[config.mk]
export PLATFORM = asap7
export DESIGN_NAME = csa_word_sequencer
export DESIGN_NICKNAME = d
export VERILOG_FILES = /design/src/rtl/csa_word_sequencer.sv
export SDC_FILE = /design/constraint.sdc
export NUM_CORES = 1
export LEC_CHECK = 0
export ABC_AREA = 1
export CAP_MARGIN = 30
export CORE_ASPECT_RATIO = 1.4
export CORE_MARGIN = 0.5
export CORE_UTILIZATION = 40
export CORNER = TC
export DETAILED_ROUTE_END_ITERATION = 8
export DONT_BUFFER_PORTS = 1
export SYNTH_ARGS = -nofsm -noshare
export SYNTH_HDL_FRONTEND = slang
export SYNTH_SLANG_ARGS = --single-unit
[constraint.sdc]
# times in ps, capacitances in fF
create_clock -name clk -period 680 [get_ports clk]
set_clock_uncertainty 5 [all_clocks]
set_input_delay 136 -clock clk [delete_from_list [all_inputs] [get_ports clk]]
set_output_delay 136 -clock clk [all_outputs]
set_load 1 [all_outputs]
[src/rtl/csa_word_sequencer.sv]
// Multi-byte add/subtract sequencer: streams operands byte-by-byte (LSB first)
// through one 8-bit conditional-sum adder, chaining the carry in a register.

module conditional_sum_adder (
  input  logic [7:0] a,
  input  logic [7:0] b,
  input  logic       cin,
  output logic [7:0] s,
  output logic       cout
);
  logic [4:0] lo0_s, lo1_s, hi0_s, hi1_s, lo_s, hi_s;

  // Each nibble is summed for both possible carries; the real carry then selects.
  assign lo0_s = {1'b0, a[3:0]} + {1'b0, b[3:0]};
  assign lo1_s = {1'b0, a[3:0]} + {1'b0, b[3:0]} + 5'd1;
  assign hi0_s = {1'b0, a[7:4]} + {1'b0, b[7:4]};
  assign hi1_s = {1'b0, a[7:4]} + {1'b0, b[7:4]} + 5'd1;
  assign lo_s  = cin      ? lo1_s : lo0_s;
  assign hi_s  = lo_s[4]  ? hi1_s : hi0_s;
  assign s     = {hi_s[3:0], lo_s[3:0]};
  assign cout  = hi_s[4];
endmodule

module csa_word_sequencer #(
  parameter int WORDS = 4
) (
  input  logic               clk,
  input  logic               rst_n,
  input  logic               start_valid,
  output logic               start_ready,
  input  logic [8*WORDS-1:0] x,
  input  logic [8*WORDS-1:0] y,
  input  logic               cin,
  input  logic               sub,
  output logic               result_valid,
  input  logic               result_ready,
  output logic [8*WORDS-1:0] sum,
  output logic               cout,
  output logic               overflow,
  output logic               busy
);
  localparam int W     = 8 * WORDS;
  localparam int IDX_W = (WORDS > 1) ? $clog2(WORDS) : 1;

  typedef enum logic [1:0] {
    IDLE = 2'd0,
    RUN  = 2'd1,
    DONE = 2'd2
  } state_t;

  state_t           state_r;
  logic [IDX_W-1:0] idx_r;
  logic             carry_r;
  logic [W-1:0]     xa_r, yb_r, sum_r;
  logic             cout_r, overflow_r;
  logic             start_ready_r, result_valid_r, busy_r;

  logic [W-1:0]     x_shift_s, y_shift_s;
  logic [7:0]       x_byte_s, y_byte_s, add_sum_s;
  logic             add_cout_s;

  // Select the current byte of the captured operands.
  always_comb begin
    x_shift_s = xa_r >> {idx_r, 3'b000};
    y_shift_s = yb_r >> {idx_r, 3'b000};
    x_byte_s  = x_shift_s[7:0];
    y_byte_s  = y_shift_s[7:0];
  end

  conditional_sum_adder u_adder (
    .a    (x_byte_s),
    .b    (y_byte_s),
    .cin  (carry_r),
    .s    (add_sum_s),
    .cout (add_cout_s)
  );

  // Sequencer FSM with all outputs registered.
  always_ff @(posedge clk or negedge rst_n) begin
    if (!rst_n) begin
      state_r        <= IDLE;
      idx_r          <= {IDX_W{1'b0}};
      carry_r        <= 1'b0;
      xa_r           <= {W{1'b0}};
      yb_r           <= {W{1'b0}};
      sum_r          <= {W{1'b0}};
      cout_r         <= 1'b0;
      overflow_r     <= 1'b0;
      start_ready_r  <= 1'b1;
      result_valid_r <= 1'b0;
      busy_r         <= 1'b0;
    end else begin
      case (state_r)
        IDLE: begin
          if (start_valid) begin
            xa_r          <= x;
            yb_r          <= sub ? ~y : y;
            carry_r       <= sub ? 1'b1 : cin;
            idx_r         <= {IDX_W{1'b0}};
            state_r       <= RUN;
            start_ready_r <= 1'b0;
            busy_r        <= 1'b1;
          end
        end
        RUN: begin
          for (int i = 0; i < WORDS; i++) begin
            if (idx_r == IDX_W'(i)) sum_r[8*i +: 8] <= add_sum_s;
          end
          carry_r <= add_cout_s;
          idx_r   <= idx_r + IDX_W'(1);
          if (idx_r == IDX_W'(WORDS - 1)) begin
            cout_r         <= add_cout_s;
            // Signed overflow: equal operand signs but result sign differs.
            overflow_r     <= (xa_r[W-1] == yb_r[W-1]) && (add_sum_s[7] != xa_r[W-1]);
            state_r        <= DONE;
            result_valid_r <= 1'b1;
          end
        end
        DONE: begin
          if (result_ready) begin
            state_r        <= IDLE;
            result_valid_r <= 1'b0;
            busy_r         <= 1'b0;
            start_ready_r  <= 1'b1;
          end
        end
        default: begin
          state_r        <= IDLE;
          result_valid_r <= 1'b0;
          busy_r         <= 1'b0;
          start_ready_r  <= 1'b1;
        end
      endcase
    end
  end

  assign start_ready  = start_ready_r;
  assign result_valid = result_valid_r;
  assign busy         = busy_r;
  assign sum          = sum_r;
  assign cout         = cout_r;
  assign overflow     = overflow_r;
endmodule
==> impl_metrics.json <==
{
  "status": "finished, final reports clean",
  "instances_no_fill": 857,
  "hold_class": "in -> async",
  "ant_nets": 0,
  "final_nets": 796,
  "postCtsHoldBufs": 0,
  "worst-path-max-fanout": 26,
  "synth_fa_ha_area_frac": 0.00905,
  "vias": 5299,
  "synth_cells": 636,
  "fin_tns_setup_ps": 0,
  "max_cap_violations": 0,
  "worstSetupPathType": "reg -> reg",
  "post_cts_resized": 0,
  "first_global_vias": 5110,
  "final_common_cell": "NOR2x1",
  "netlist_area_um2": 90.2,
  "area_growth_pct": 8.21,
  "ys_top_cells_by_area": "DFFASRHQNx1 (45%), NOR2x1 (11%), AO21x1 (8.7%)",
  "diodes": 0,
  "synth_top_cell_area_share": 0.445,
  "gr-total-overflow": 0,
  "hpwlAfterDp_um": 1270,
  "setup_viol": 0,
  "worstMarginPinSlew_ps": 261,
  "row_count": 65,
  "fin_crit_sh": 0.850,
  "grt_max_degree": 107,
  "synth-xor-area-share": 0.0784,
  "final_area_um2": 97.6,
  "drt_iter0_drc": 126,
  "crit_path_start_kind": "flop",
  "ys_types": 32,
  "h-tree-depth": 3,
  "hold_viol_final": 0,
  "drt-total-wl_um": 1660,
  "cts_sinks": 106,
  "port_buffers": 0,
  "coreArea_um2": 222,
  "drive_gt1_frac": 0.140,
  "clk_latency_ps": 70,
  "synth.yosys.seq_area_share": 0.445,
  "synth_comb_area_leader": "simple AND/OR/NAND/NOR gates",
  "synth-compound-area-share": 0.186,
  "ys_ff_latch": 106,
  "post-place-ws_ps": 108,
  "critPathArrivalTime_ps": 625,
  "synth_top_cell_by_area": "DFFASRHQNx1",
  "synthSimpleGateAreaFrac": 0.196,
  "cts_root_buf": "BUFx4",
  "clk_path_buf_depth": 2,
  "die_y_um": 18.8,
  "cp.required_ps": 727,
  "wl_per_cell_um": 1.94,
  "dpl.cell_count": 841,
  "final_cell_mix": "NOR2x1 (118), DFFASRHQNx1 (106), TIEHIx1 (106), AO21x1 (90), INVx1 (87)",
  "rsz0062_at_grt": "false",
  "ys_warn_count": 1,
  "cts_setup_buffers": 0,
  "start_util": 0.407,
  "cts_inserted_buffers": 9,
  "first_pass_iters": 3,
  "fin_ws_ps": 102,
  "gp_congestion": 0.549,
  "via_per_inst": 6.18,
  "slew_violations": 0,
  "grt_usage": 0.0829,
  "clkTransAtPathRegs_ps": 33,
  "die_w_um": 13.7,
  "grt_pass1_wl_um": 2640,
  "end_kind": "flop",
  "dpl-instance-area_um2": 95.6,
  "die-area_um2": 257,
  "period_needed_ps": 578,
  "remaining_drc_errors": 0,
  "cts_tree": "built",
  "reg2reg_depth": 15,
  "syn_area_per_cell_um2": 0.142,
  "max_freq_mhz": 1730,
  "relSlewSlack": 0.184,
  "io_pins": 107
}
-- path summary, 6_finish.rpt --
check / start / endpoint / slack, ps
setup / recovery: idx_r[0]$_DFFE_PN0P_ / sum[4]$_DFFE_PN0P_ / 102
setup reg to reg: idx_r[0]$_DFFE_PN0P_ / sum[4]$_DFFE_PN0P_ / 102
max in group asynchronous: rst_n / start_ready$_DFFE_PN1P_ / 567
hold / removal: rst_n / sum[22]$_DFFE_PN0P_ / 36
min in group clk: x[18] / xa_r[18]$_DFFE_PN0P_ / 58
hold reg to reg: carry_r$_DFFE_PN0P_ / carry_r$_DFFE_PN0P_ / 67
-- final cells by class --
| class | count | area [um^2] |
|---|---|---|
| Fill cell | 1133 | 124 |
| Multi-Input combinational cell | 405 | 42.4 |
| Sequential cell | 106 | 40.2 |
| Tie cell | 106 | 4.64 |
| Inverter | 88 | 3.95 |
| Tap cell | 130 | 3.79 |
| Clock buffer | 12 | 1.47 |
| Timing Repair Buffer | 6 | 0.642 |
| Clock inverter | 4 | 0.583 |
-- cells in the mapped netlist (all sizes together) --
cell         n
INV         88
OA21        14
AND2         5
OR3          1
DFFASRHQN  106
AND3         4
AO221        2
XNOR2        3
AOI22        3
FA           4
AOI221       4
AOI21       24
AO21        90
OA22         1
OA211        6
TIEHI        1
NAND3        2
NAND2       60
BUF         36
NOR2       121
XOR2        41
OAI21       20
-- sequential cells by signal, summed over array words and instances, names as in the netlist --
name	count
busy	1
carry_r	1
cout	1
idx_r	2
overflow	1
result_valid	1
start_ready	1
state_r	2
sum	32
xa_r	32
yb_r	32
-- metal layers --
layer | track usage | vias up | routed length, um
M1 | - | 2035 | -
M2 | 0.173 | 2942 | 608
M3 | 0.173 | 249 | 865
M4 | 0.0227 | 73 | 104
M5 | 0.0372 | 0 | 85
M6 | 0 | 0 | 0
M7 | 0 | - | 0
-- worst max-delay path, cell delays in order, from the launching register on --
cell and delay (ps):
DFFASRHQNx1 66, BUFx3 55, INVx8 38, NOR2x1 19, OAI21x1 16, NAND2x1 16, NAND2x1 26, OAI21x1 18
AOI22x1 19, FAx1 84, INVx1 26, OAI21x1 19, INVx1 18, FAx1 74, AND3x1 33, AO21x1 16
-- kinds of logic (layout without fill, tap and decap cells) --
group,Yosys count,after routing
and+or+nand+nor,193,193
AOI/OAI and AO/OA,164,164
buffers and inverters,124,110
DFF,106,106
xor gates and xnor gates,44,44
adders and majority gates,4,4
other,1,106
-- through the flow --
step,hold slack (ps),utilization
after global routing,28.3,0.440
final,35.5,0.440
after detailed placement,69.2,0.431
after floorplan,65.4,-
after global placement,68.3,0.431
after CTS,32.3,0.440
Power is not shown: default switching activity piles up to over one toggle a cycle in this logic, so the estimate is an artifact.
